## config.mk

```make
export PLATFORM = ihp-sg13g2
export DESIGN_NAME = fpmul_operand_stage
export DESIGN_NICKNAME = d
export VERILOG_FILES = /design/src/rtl/fpmul_operand_stage.sv
export SDC_FILE = /design/constraint.sdc
export NUM_CORES = 1
export LEC_CHECK = 0
export ABC_CLOCK_PERIOD_IN_PS = 1600
export BUFFER_PORTS_ARGS = -buffer_cell sg13g2_buf_1
export CORE_MARGIN = 22
export CORE_UTILIZATION = 59
export CTS_CLUSTER_DIAMETER = 100
export DETAILED_ROUTE_END_ITERATION = 6
export GPL_TIMING_DRIVEN = 0
export PLACE_DENSITY = 0.82
export SLEW_MARGIN = 20
export SYNTH_ARGS = -nofsm -noshare
export SYNTH_HDL_FRONTEND = slang
export SYNTH_HIERARCHICAL = 1
export SYNTH_SLANG_ARGS = --single-unit
export TNS_END_PERCENT = 10
```

## constraint.sdc

```tcl
create_clock -name clk -period 1.6 [get_ports clk]
set_input_delay 0.24 -clock clk [delete_from_list [all_inputs] [get_ports clk]]
set_output_delay 0.24 -clock clk [all_outputs]
set_load 0.01 [all_outputs]
```

## src/rtl/fpmul_operand_stage.sv

```systemverilog
// Operand FIFO and one-at-a-time issue sequencer in front of the FP multiplier.
// Push-to-start is 2 edges when idle; in_ready drops only when the FIFO is full.

module fpmul_fifo #(
  parameter int DEPTH = 4,
  parameter int W     = 68,
  parameter int CW    = 3
) (
  input  logic          clk,
  input  logic          rst,
  input  logic          push,
  input  logic [W-1:0]  push_dat,
  input  logic          pop,
  output logic [W-1:0]  pop_dat,
  output logic [CW-1:0] count
);
  localparam int AW = $clog2(DEPTH);

  logic [W-1:0]  mem [DEPTH];
  logic [AW-1:0] wr_ptr;
  logic [AW-1:0] rd_ptr;

  // Power-of-two depth lets the pointers wrap by plain overflow.
  always_ff @(posedge clk) begin
    if (rst) begin
      wr_ptr <= '0;
      rd_ptr <= '0;
      count  <= '0;
    end else begin
      if (push) wr_ptr <= wr_ptr + 1'b1;
      if (pop)  rd_ptr <= rd_ptr + 1'b1;
      case ({push, pop})
        2'b10:   count <= count + 1'b1;
        2'b01:   count <= count - 1'b1;
        default: count <= count;
      endcase
    end
  end

  always_ff @(posedge clk) begin
    if (push) mem[wr_ptr] <= push_dat;
  end

  assign pop_dat = mem[rd_ptr];
endmodule

module fpmul_operand_stage #(
  parameter int DEPTH = 4,
  parameter int CW    = 3
) (
  input  logic          clk,
  input  logic          rst,
  input  logic          in_valid,
  output logic          in_ready,
  input  logic [31:0]   in_a,
  input  logic [31:0]   in_b,
  output logic [31:0]   mul_a,
  output logic [31:0]   mul_b,
  output logic          mul_start,
  input  logic          mul_done,
  output logic [3:0]    pair_cls,
  output logic          pair_sign,
  output logic          busy,
  output logic [CW-1:0] fifo_count
);
  typedef struct packed {
    logic [31:0] a;
    logic [31:0] b;
    logic [3:0]  cls;
  } entry_t;

  typedef enum logic [1:0] {S_IDLE, S_ISSUE, S_WAIT} state_t;

  localparam logic [CW-1:0] FULL_CNT = CW'(DEPTH);

  state_t state, state_nxt;
  entry_t in_entry, head;
  logic   push, pop;

  // Pair class bits are {NAN, INF, ZERO, DNF}; inf*zero is an invalid operation.
  function automatic logic [3:0] classify(input logic [31:0] a, input logic [31:0] b);
    logic a_emax, a_emin, a_fnz, b_emax, b_emin, b_fnz;
    logic a_nan, a_inf, a_zero, a_dnf, b_nan, b_inf, b_zero, b_dnf;
    a_emax = &a[30:23];
    a_emin = ~|a[30:23];
    a_fnz  = |a[22:0];
    b_emax = &b[30:23];
    b_emin = ~|b[30:23];
    b_fnz  = |b[22:0];
    a_nan  = a_emax & a_fnz;
    a_inf  = a_emax & ~a_fnz;
    a_zero = a_emin & ~a_fnz;
    a_dnf  = a_emin & a_fnz;
    b_nan  = b_emax & b_fnz;
    b_inf  = b_emax & ~b_fnz;
    b_zero = b_emin & ~b_fnz;
    b_dnf  = b_emin & b_fnz;
    if (a_nan | b_nan | (a_inf & b_zero) | (b_inf & a_zero)) classify = 4'b1000;
    else if (a_inf | b_inf)                                   classify = 4'b0100;
    else if (a_zero | b_zero)                                 classify = 4'b0010;
    else if (a_dnf | b_dnf)                                   classify = 4'b0001;
    else                                                      classify = 4'b0000;
  endfunction

  // Ready depends only on the registered count, never on a same-cycle pop.
  assign in_ready = (fifo_count < FULL_CNT);
  assign push     = in_valid & in_ready;
  assign pop      = (state == S_IDLE) && (fifo_count != '0);

  always_comb begin
    in_entry     = '0;
    in_entry.a   = in_a;
    in_entry.b   = in_b;
    in_entry.cls = classify(in_a, in_b);
  end

  fpmul_fifo #(
    .DEPTH (DEPTH),
    .W     ($bits(entry_t)),
    .CW    (CW)
  ) u_fifo (
    .clk      (clk),
    .rst      (rst),
    .push     (push),
    .push_dat (in_entry),
    .pop      (pop),
    .pop_dat  (head),
    .count    (fifo_count)
  );

  always_ff @(posedge clk) begin
    if (rst) state <= S_IDLE;
    else     state <= state_nxt;
  end

  always_comb begin
    state_nxt = state;
    case (state)
      S_IDLE:  if (pop) state_nxt = S_ISSUE;
      S_ISSUE: state_nxt = S_WAIT;
      S_WAIT:  if (mul_done) state_nxt = S_IDLE;
      default: state_nxt = S_IDLE;
    endcase
  end

  // Operand registers load only on a pop, so they hold through the whole handshake.
  always_ff @(posedge clk) begin
    if (rst) begin
      mul_a     <= '0;
      mul_b     <= '0;
      pair_cls  <= '0;
      pair_sign <= 1'b0;
    end else if (pop) begin
      mul_a     <= head.a;
      mul_b     <= head.b;
      pair_cls  <= head.cls;
      pair_sign <= head.a[31] ^ head.b[31];
    end
  end

  assign mul_start = (state == S_ISSUE);
  assign busy      = (state != S_IDLE);
endmodule
```

### Word level (Yosys, flattened, before mapping)

Memories as Yosys holds them, arrays and structs flattened. A register that Yosys moved wholly into a read port is not among the register bits.
Index checks and enable logic that the tools add are counted.

* add/subtract/negate cells: 4
* bitwise operators: 20
* magnitude comparators: 1
* reductions and logical operators: 14
* eq/ne operators: 6
* muxes and demuxes: 12

Operators by type and width (count)
* $reduce_or A23 Y1: 2
* $reduce_and A8 Y1: 2
* $reduce_or A8 Y1: 2
* $and A1 B1 Y1: 11
* $mux W2: 5
* $or A1 B1 Y1: 6
* $pmux W2 S3: 1
* $pmux W3 S2: 1
* $add A2 B1 Y2 const B: 2
* $eq A2 B1 Y1 const B: 2
* $eq A2 B2 Y1 const B: 2
* $mux W4: 1
* $reduce_bool A2 Y1: 2
* $add A3 B1 Y3 const B: 1
* $lt A3 B3 Y1 const B: 1
* $mux W1: 3
* $mux W3: 1
* $reduce_bool A3 Y1: 1
* $sub A3 B1 Y3 const B: 1
* $logic_not A1 Y1: 2
* $logic_not A2 Y1: 1
* $ne A2 B1 Y1 const B: 1
* $ne A2 B2 Y1 const B: 1
* $not A1 Y1: 2
* other kinds (3): 3

* memory bits (writable): 272
* memories: 1
* bits of input ports: 68
* bits in registers: 78
* word-level logic and storage cells: 66
* output and inout port bits: 75

Memory list
* u_fifo.mem: words 4, bits a word 68, rd ports 1, clocked after memory_dff 1, wr ports 1, RTL line 19 `logic [W-1:0] mem [DEPTH];`

### Depth between registers and ports, before layout

Gate-level depths: netlist of the first run.

* word-level depth: 8
* gate-level depth with buffers: 9
* mapped depth without buffers: 6

### Hierarchy

Netlist of the first run, hierarchy kept.

By module, submodules not included
* fpmul_fifo: sequential area each 13765.9 um^2, area an instance 22718.1 um^2, cells each 704, instances 1
* fpmul_operand_stage: sequential area each 3478.2 um^2, area an instance 5895.0 um^2, cells each 359, instances 1

### Worst setup path before layout of the first run

Ideal clock, no wire load.

* path type: register to register
* from: register state[1]
* to: register u_fifo.count[2]
* cell stages (with the launch flop): 10
* library setup time: 0.118 ns
* buffers on the path: 3
* required time: 1.482 ns
* setup slack: 0.360 ns
* clock period less this slack: 1.240 ns
* data arrival time: 1.122 ns
* cell sequence: dfrbpq_1 > or2_1 > or2_1 > buf_2 > inv_4 > buf_2 > buf_1 > nor2b_1 > a22oi_1 > mux2_1

* word-level cells in the longest chain between the ends: 4
* elaborated cells between the ends (all ways): 6
* classes of those cells: eq/ne (2); mux (1); reduce/logical (3)

RTL lines
* from (decl): RTL line 76 `state_t state, state_nxt;`
* from (signal assigned): RTL line 133 `else state <= state_nxt;`
* $logic_not A2 Y1 (*): RTL line 108 `assign pop = (state == S_IDLE) && (fifo_count != '0);`
* $logic_and A1 B1 Y1 (*): RTL line 108
* named net pop: RTL line 78 `logic push, pop;`
* $eq A2 B1 Y1 / $eq A2 B2 Y1 (equally long branches): RTL line 32 `case ({push, pop})`
* $pmux W3 S2 / $reduce_bool A2 Y1 (equally long branches)
* to (signal assigned): RTL line 33 `2'b10: count <= count + 1'b1;`
* to (signal assigned): RTL line 34 `2'b01: count <= count - 1'b1;`
* to (signal assigned): RTL line 35 `default: count <= count;`
* to (decl): RTL line 15 `output logic [CW-1:0] count`

Mark *: on every way through the listed nets, which the timed path passes. The rest lies on a longest branch.
A chain may end at the register's enable or synchronous reset.

==> results of run 1 <==
-- where the power goes --
part / switching [mW] / internal (mW)
Sequential: 1.40 / 17.4
Combinational: 3.67 / 4.73
Clock: 2.51 / 4.75
-- stage by stage --
step                cell area, sq um  cells  utilization (%)  hold slack, ps  setup TNS, ps
finish                         35200   1676             72.9             131              0
CTS                            35100   1675             72.8             112          -27.2
global route                   35200   1676             72.9             108          -6.00
global placement               32200   1554             66.8             284           -680
detailed placement             32600   1618             67.7             289         -25250
floorplan                      31200   1413                -             294              0
-- layer usage --
metal | track usage (%) | wire length, um | vias to the layer above
Metal2 | 25.8 | 29400 | 4478
Metal5 | 0 | 0 | -
Metal1 | - | - | 5058
Metal3 | 15.7 | 23200 | 106
Metal4 | 0.0501 | 600 | 0
-- layout by cell type, fill, tap and decap left out, types with 2 or more instances in the layout --
master    count
mux4_1       68
or2_2         2
inv_1         3
buf_16       57
nand4_1       6
buf_8        26
buf_4        24
nand2_1     143
xor2_1        4
buf_1       208
nor3_1        7
dfrbpq_1    352
a21oi_1      69
mux2_1      275
nor2_1       16
tiehi       352
o21ai_1       2
or2_1         3
xnor2_1       3
nor4_2        5
buf_2        22
nor2b_1       6
nor4_1       12
-- flip-flops by register name (all words and copies together) (netlist names), named ones only --
signal	count
mul_a	32
mul_b	32
pair_cls	4
pair_sign	1
state	2
u_fifo/count	3
u_fifo/mem	272
u_fifo/rd_ptr	2
u_fifo/wr_ptr	2
-- final timing paths --
| path | from | end | slack [ps] | cells after the start |
|---|---|---|---|---|
| worst min-delay path | rst | u_fifo/wr_ptr[1] | 130 | 2 |
| worst max-delay path | flop | pair_sign | 110 | 9 |
| worst max register to register | flop | pair_sign | 110 | 9 |
| worst min register to register | mul_b[14] | mul_b[14] | 290 | 2 |
-- worst register-to-register path: stages (launching register included) --
cell and delay (ps):
dfrbpq_1 190, buf_8 90, buf_8 80, buf_8 110, buf_4 120, buf_4 160
mux4_1 290, xor2_1 190, nor2_1 70, nor3_1 70
-- repair_timing --
action / CTS / global route
gates resized for setup: 24 / 10
pin swaps: 0 / 0
setup buffers: 0 / 1
hold buffers: 0 / 0
endpoints found under the hold margin: 0 / 0
setup endpoints to repair: 88 / 46
-- cells by family after synthesis --
group | after synthesis | synth area share (%)
AO/OA/AOI/OAI | 72 | 2.29
XOR/XNOR | 7 | 0.355
buffers and inverters | 79 | 4.53
flip-flops | 352 | 60.3
multiplexers | 343 | 26.5
other | 2 | 0.0507
AND/OR/NAND/NOR | 208 | 6.01
-- final cells by class --
| type | instances | area, sq um |
|---|---|---|
| buffer | 74 | 1280 |
| clock buffer | 57 | 2390 |
| inverter | 5 | 41.7 |
| sequential | 352 | 17200 |
| timing repair buffer | 206 | 1590 |
| fill | 1883 | 13000 |
| multi-input combinational | 630 | 10100 |
| tie | 352 | 2550 |
==> reports/qor.txt, run 1 <==
status: complete, no violations
Setup WS post-layout: 108 ps
Tapcells: 0
relative slew slack: 80.8%
Syn Area/Cell: 26.9 sq um
detailed-route via count: 9642
Final period util: 93.2%
Remaining DRCs: 0
Total Routing Usage GR: 10.1%
max incr delay on CP: 290 ps
crit-path cells: buf_8 > buf_8 > buf_8 > buf_4 > buf_4 > mux4_1 > xor2_1 > nor2_1 > nor3_1
PortBufs: 141
final net count: 1742
required time of the worst setup path: 1790 ps
Area Overhead vs Synth: 22.9%
number of vias per cell: 5.75
max-fanout violation count: 0
die extent in y: 264 um
largest net degree at the start of global routing: 9
Mapped Area: 28600 sq um
number of library cell types mapped by synthesis: 34
clock root cell: buf_8
Initial Util: 59.4%
Hold Crit Class: primary input to flop
1st-iter DRT viols: 428
global-route wire length before repair: 81200 um
Die W: 264 um
Longest Clk Path Bufs: 3
grt total ovfl: 0
most frequent cell after synthesis: dfrbpq_1
FF+latch count, synth: 352
Primary FF master, synth: dfrbpq_1
Max Slew Vio Count: 0
drt wl/cell: 31.7 um
H-Tree Level Count: 3
FMAX: 670 MHz
core box area: 48200 sq um
pwr/cell area: 981 nW/um^2
row count: 58
Leak: 1090 nW
CTS Buf Count: 53
worst slack, placed: -577 ps
Antenna Cells: 0
Critical Path Fanout Max: 8
Syn. warnings: 4
DRT antenna net count: 0
DPL Wire Length: 40400 um
VDD IR max: 15.2 mV
post-synth top area share: 60.3%
slowest cell on the critical path: mux4_1
fraction of layout cells with a size suffix above 1: 8.41%
total wire length: 53200 um
number of global-route vias before repair: 10.7k
CTS clk-pin slew, worst paths: 30 ps
most area-consuming cells after synthesis: dfrbpq_1 (60%), mux2_1 (17%), mux4_1 (9.1%), nand2_1 (3.6%), a21oi_1 (2.2%)
Seq/Total Area, Yosys: 60.3%
CTS sink cnt: 352
Worst path most repeated cell: buf_8
num ports: 143
Tightest Pin Transition: 482 ps
Critical Path AT: 1680 ps
min cycle time layout: 1490 ps
routability cong.: 0.522
Clk Latency, worst-skew pair: 320 ps
CTS tree: done
Final Hold Vio Count: 0
antenna violations before repair: 0
CP delay by family, top: buffers and inverters
biggest area consumer among synthesized cells: dfrbpq_1
Startpoint Class: flop
drt first pass iters: 4
CP Capture Type: flop
Worst Setup Path Type: flop to flop
Syn Inst Count: 1063
Max Clock Skew: 10.3 ps
die area: 69800 sq um
setup repair after global routing missed its margin: yes
final setup vio count: 0
Pwr Total: 34.5 mW
CP Buf/Inv Count: 5
top cells by count, synth: dfrbpq_1 (352), mux2_1 (275), nand2_1 (143)
MaxCap Viol Count: 0
Note: power is estimated with default switching activity, not from simulation.
==> inputs of run 2 (changes only) <==
Settings changed: CTS_BUF_LIST set to sg13g2_buf_16.
==> reports/qor.txt, run 2 (synthesis gave the netlist of run 1 again) <==
clock root cell: buf_16
min cycle time layout: 1510 ps (+14.0 ps)
fraction of layout cells with a size suffix above 1: 8.48% (+0.065 points)
most frequent cells in the layout: dfrbpq_1 (352), tiehi (352), mux2_1 (275), buf_1 (207), nand2_1 (143)
status: complete, no violations
largest net degree at the start of global routing: 9 (unchanged)
Die W: 264 um (unchanged)
DRT antenna net count: 0 (unchanged)
1st-iter DRT viols: 485 (+13%)
CTS Buf Count: 53 (unchanged)
Longest Clk Path Bufs: 3 (unchanged)
DPL Wire Length: 40400 um (unchanged)
Antenna Cells: 0 (unchanged)
final net count: 1741 (-0.057%)
relative slew slack: 81.0% (+0.27 points)
Worst Setup Path Type: flop to flop
wire length on Metal3: 23400 um (+0.81%)
PortBufs: 141 (unchanged)
Filler cells: 1851 (-1.7%)
largest registers: u_fifo/mem x272, mul_a x32, mul_b x32
final setup vio count: 0 (unchanged)
Pwr Total: 35.0 mW (+1.5%)
CTS sink cnt: 352 (unchanged)
Initial Util: 59.4% (unchanged)
Tightest Pin Transition: 476 ps (-6.78 ps)
drt first pass iters: 4 (unchanged)
Final Hold Vio Count: 0 (unchanged)
H-Tree Level Count: 3 (unchanged)
Area Overhead vs Synth: 23.6%
DP Area: 32600 sq um (unchanged)
Final period util: 94.1% (+0.88 points)
WL Metal4: 617 um (+2.8%)
Startpoint Class: flop
routability cong.: 0.522 (unchanged)
max reg flops: 272 (unchanged)
row count: 58 (unchanged)
max-fanout violation count: 0 (unchanged)
# placed instances: 1618 (unchanged)
multi-input logic area: 10100 sq um (about the same)
Max Clock Skew: 6.25 ps (-4.01 ps)
CTS tree: done
global-route wire length before repair: 81400 um (+0.24%)
setup repair after global routing missed its margin: yes
Post CTS Setup Buffer Count: 0 (unchanged)
wire length on Metal2: 29300 um (-0.18%)
Critical Path AT: 1640 ps (-40 ps)
VDD IR max: 16.8 mV (+10%)
drt wl/cell: 31.9 um (+0.34%)
post-route insts no fill: 1675 (-0.060%)
detailed-route via count: 9749 (+1.1%)
total wire length: 53400 um (+0.28%)
crit-path cells: buf_2 > buf_4 > buf_4 > buf_2 > buf_4 > mux4_1 > xor2_1 > nor2_1 > nor3_1
antenna violations before repair: 0 (unchanged)
CTS clk-pin slew, worst paths: 20 ps (about the same)
die area: 69800 sq um (unchanged)
core box area: 48200 sq um (unchanged)
number of vias per cell: 5.82 (+1.2%)
Largest Register: u_fifo/mem
FMAX: 664 MHz (-0.93%)
FF+latch area: 17200 sq um (unchanged)
Hold Crit Class: primary input to flop
design area: 35400 sq um (+0.59%)
Total Routing Usage GR: 10.1% (about the same)
num ports: 143 (unchanged)
Worst path most repeated cell: buf_4
Tapcells: 0 (unchanged)
slowest cell on the critical path: mux4_1
Max Slew Vio Count: 0 (unchanged)
Remaining DRCs: 0 (unchanged)
MaxCap Viol Count: 0 (unchanged)
max incr delay on CP: 200 ps (-90 ps)
number of global-route vias before repair: 10.7k (+0.36%)
Clk Latency, worst-skew pair: 270 ps (-50 ps)
Leak: 1090 nW (-0.28%)
Critical Path Fanout Max: 8 (unchanged)
CP Capture Type: flop
die extent in y: 264 um (unchanged)
required time of the worst setup path: 1740 ps (-50 ps)
grt total ovfl: 0 (unchanged)
pwr/cell area: 991 nW/um^2 (+0.94%)
[run 2: repair_timing]
| item | CTS | global route |
|---|---|---|
| endpoints found under the hold margin | 0 | 0 |
| gates resized for setup | 27 | 9 |
| hold buffers | 0 | 0 |
| cloned | 0 | 0 |
| endpoints found under the setup margin | 88 | 49 |
[run 2: worst max-delay path, delay by kind of cell, from the launching register on]
family | cells | cell delay, ps
buf+inv | 5 | 670
simple gates | 2 | 140
flops | 1 | 170
xor+xnor | 1 | 190
mux | 1 | 200
[run 2: power by group]
part	internal (mW)	switching [mW]	total (mW)
sequential	17.5	1.41	18.9
combinational	4.75	3.68	8.42
clock	5.18	2.57	7.75
total	27.4	7.65	35.0
[run 2: layout make-up]
type | count | share of cell area (%)
inverter | 5 | 0.118
timing repair buffer | 205 | 4.47
buffer | 74 | 3.65
clock buffer | 57 | 7.31
multi-input combinational | 630 | 28.5
tie | 352 | 7.22
sequential | 352 | 48.8
[run 2: stage by stage]
| stage | setup WS, ps | hold slack [ps] | setup TNS (ps) | util [%] |
|---|---|---|---|---|
| after floorplan | 360 | 294 | 0 | - |
| after global placement | -93.9 | 284 | -680 | 66.8 |
| after detailed placement | -577 | 289 | -25250 | 67.7 |
| after CTS | 26.0 | 155 | 0 | 73.3 |
| after global routing | -0.222 | 166 | -0.222 | 73.4 |
| final | 94.3 | 178 | 0 | 73.4 |
[run 2: worst paths after layout]
check,cells past startpoint,slack (ps),start,end
max reg2reg,9,90,flop,pair_sign
min,2,180,rst,u_fifo/wr_ptr[1]
max,9,90,flop,pair_sign
min reg2reg,2,290,mul_b[14],mul_b[14]
[run 2: per-layer routing]
layer / vias up / GRT usage (%) / part of all wire (%)
Metal1: 5064 / - / -
Metal2: 4573 / 25.7 / 55
Metal3: 112 / 15.8 / 44
Metal4: 0 / 0.0376 / 1.2
Metal5: - / 0 / 0
==> inputs of run 3 (changes only) <==
Settings changed: HOLD_SLACK_MARGIN set to 0.03, SYNTH_HIERARCHICAL 1 to unset.
==> reports/qor.txt, run 3 <==
max incr delay on CP: 300 ps (+100 ps)
clock share of power: 26.9% (+4.8 points)
Final period util: 96.5% (+2.4 points)
Worst Setup Path Type: flop to flop
Final Hold Vio Count: 0 (unchanged)
pwr/cell area: 825 nW/um^2 (-17%)
Hold Crit Class: primary input to flop
relative slew slack: 82.3% (+1.2 points)
number of vias per cell: 5.73 (-1.5%)
Pwr Total: 28.7 mW (-18%)
Critical Path Fanout Max: 8 (unchanged)
Tightest Pin Transition: 445 ps (-30.7 ps)
drt wl/cell: 31.5 um (-1.1%)
multi-input logic area: 10100 sq um (+0.54%)
Initial Util: 59.9% (+0.58 points)
die area: 69000 sq um (-1.2%)
DRT antenna net count: 0 (unchanged)
max reg flops: 272 (unchanged)
CP delay by family, top: buffers and inverters
CP Buf/Inv Count: 5 (unchanged)
FMAX: 647 MHz (-2.5%)
PortBufs: 129 (-8.5%)
CTS tree: done
Leak: 1020 nW (-6.0%)
Min-Delay Startpoint: mul_done
1st-iter DRT viols: 468 (-3.5%)
routability cong.: 0.506 (-3.0%)
CTS Buf Count: 53 (unchanged)
Comb power frac: 16.6% (-7.4 points)
Sw Pwr: 5.56 mW (-27%)
Max Clock Skew: 8.77 ps (+2.53 ps)
most frequent cells in the layout: dfrbpq_1 (352), tiehi (352), mux2_1 (260), buf_1 (211), nand2_1 (161)
Startpoint Class: flop
Max Slew Vio Count: 0 (unchanged)
internal power: 23.1 mW (-15%)
fraction of layout cells with a size suffix above 1: 8.12% (-0.36 points)
uppermost routed layer: Metal4
final setup vio count: 0 (unchanged)
Syn. warnings: 1 (-3)
post-synth top area share: 61.1% (+0.86 points)
largest registers: u_fifo.mem x272, mul_a x32, mul_b x32
detailed-route via count: 9746 (-0.031%)
Die W: 263 um (-0.59%)
largest net degree at the start of global routing: 9 (unchanged)
CTS sink cnt: 352 (unchanged)
worst slack, placed: -363 ps (+214 ps)
num ports: 143 (unchanged)
final net count: 1766 (+1.4%)
Seq/Total Area, Yosys: 61.1% (+0.86 points)
number of library cell types mapped by synthesis: 29 (-15%)
MaxCap Viol Count: 0 (unchanged)
total wire length: 53600 um (+0.41%)
Syn Inst Count: 1099 (+3.4%)
top cells by count, synth: dfrbpq_1 (352), mux2_1 (260), nand2_1 (161)
biggest area consumer among synthesized cells: dfrbpq_1
number of global-route vias before repair: 10.6k (-1.4%)
slowest cell on the critical path: mux4_1
FF+latch area: 17200 sq um (unchanged)
required time of the worst setup path: 1740 ps (about the same)
CTS clk-pin slew, worst paths: 20 ps (about the same)
Tapcells: 0 (unchanged)
Total Routing Usage GR: 10.1% (+0.011 points)
CP Capture Type: flop
status: complete, no violations
Filler cells: 1853 (+0.11%)
H-Tree Level Count: 3 (unchanged)
Largest Register: u_fifo.mem
Remaining DRCs: 0 (unchanged)
Primary FF master, synth: dfrbpq_1
Mapped Area: 28200 sq um (-1.4%)
Clk Latency, worst-skew pair: 270 ps (about the same)
row count: 57 (-1.7%)
wire length on Metal3: 23200 um (-1.1%)
crit-path cells: buf_2 > buf_4 > buf_2 > buf_2 > buf_4 > mux4_1 > nand2_1 > a21oi_1
Longest Clk Path Bufs: 3 (unchanged)
wire length on Metal2: 29700 um (+1.1%)
setup repair after global routing missed its margin: no
core box area: 47100 sq um (-2.4%)
DPL Wire Length: 41000 um (+1.5%)
drt first pass iters: 4 (unchanged)
global-route wire length before repair: 80000 um (-1.7%)
Antenna Cells: 0 (unchanged)
Total Neg Setup Slack: 0 ps (unchanged)
WL Metal4: 759 um (+23%)
antenna violations before repair: 0 (unchanged)
most area-consuming cells after synthesis: dfrbpq_1 (61%), mux2_1 (17%), mux4_1 (9.2%), nand2_1 (4.1%), a21oi_1 (2.3%)
max-fanout violation count: 0 (unchanged)
Worst path most repeated cell: buf_2
Area Overhead vs Synth: 23.3%
Syn Area/Cell: 25.7 sq um (-4.6%)
die extent in y: 263 um (-0.59%)
Setup WS post-layout: 55.2 ps (-39.0 ps)
FF+latch count, synth: 352 (unchanged)
Critical Path AT: 1680 ps (+40 ps)
most frequent cell after synthesis: dfrbpq_1
sequential power share: 56.6% (+2.8 points)
min cycle time layout: 1540 ps (+39.0 ps)
Sw Ratio: 19.4% (-2.5 points)
grt total ovfl: 0 (unchanged)
clock root cell: buf_16
VDD IR max: 12.9 mV (-23%)
[run 3: power groups by stage]
stage	sequential [mW]	combinational, mW	clock [mW]
finish	16.2	4.75	7.71
global route	16.4	5.15	8.04
CTS	16.2	4.76	7.75
detailed placement	16.3	4.71	0
global placement	16.2	4.45	0
floorplan	16.1	3.29	0
[run 3: kinds of logic after synthesis]
| group | count (synthesis) | synth area share (%) |
|---|---|---|
| xor+xnor | 6 | 0.309 |
| compound gates | 88 | 2.84 |
| flops | 352 | 61.1 |
| mux | 328 | 25.9 |
| simple gates | 230 | 6.82 |
| buf+inv | 94 | 2.97 |
| other cells | 1 | 0.0257 |
[run 3: through the flow]
stage               area [sq um]  cells  hold slack (ps)  utilization [%]
floorplan                  30800   1450              262                -
global placement           31700   1579              273             67.4
detailed placement         32200   1643              277             68.3
CTS                        34800   1700              156             73.9
global route               34800   1700              151             73.9
finish                     34800   1700              191             73.9
[run 3: final timing paths]
path | slack (ps) | endpoint | cells past startpoint
max | 60 | mul_a[15] | 8
min reg2reg | 290 | u_fifo.mem[3][0] | 2
max reg2reg | 60 | mul_a[15] | 8
min | 190 | state[1] | 4
[run 3: worst register-to-register path: cells and delay by family (launching register included)]
family / cells / stage delay (ps)
compound gates: 1 / 50
buf+inv: 5 / 840
flops: 1 / 170
mux: 1 / 300
simple gates: 1 / 50
[run 3: timing repair]
item,4_1_cts,5_1_grt
endpoints found under the hold margin,0,0
endpoints found under the setup margin,35,52
hold buffers,0,0
resized for setup,9,14
setup buffers,0,0
[run 3: final cells by class]
type / instances / area share (%)
Sequential cell: 352 / 49.6
Multi-Input combinational cell: 652 / 29.1
Tie cell: 352 / 7.34
Timing Repair Buffer: 193 / 4.16
Buffer: 92 / 2.38
Clock buffer: 57 / 7.43
Inverter: 2 / 0.0313
[run 3: layer usage]
layer | track usage (%) | vias to the layer above
Metal1 | - | 5166
Metal2 | 25.8 | 4457
Metal3 | 15.8 | 123
Metal4 | 0 | 0
Metal5 | 0 | -
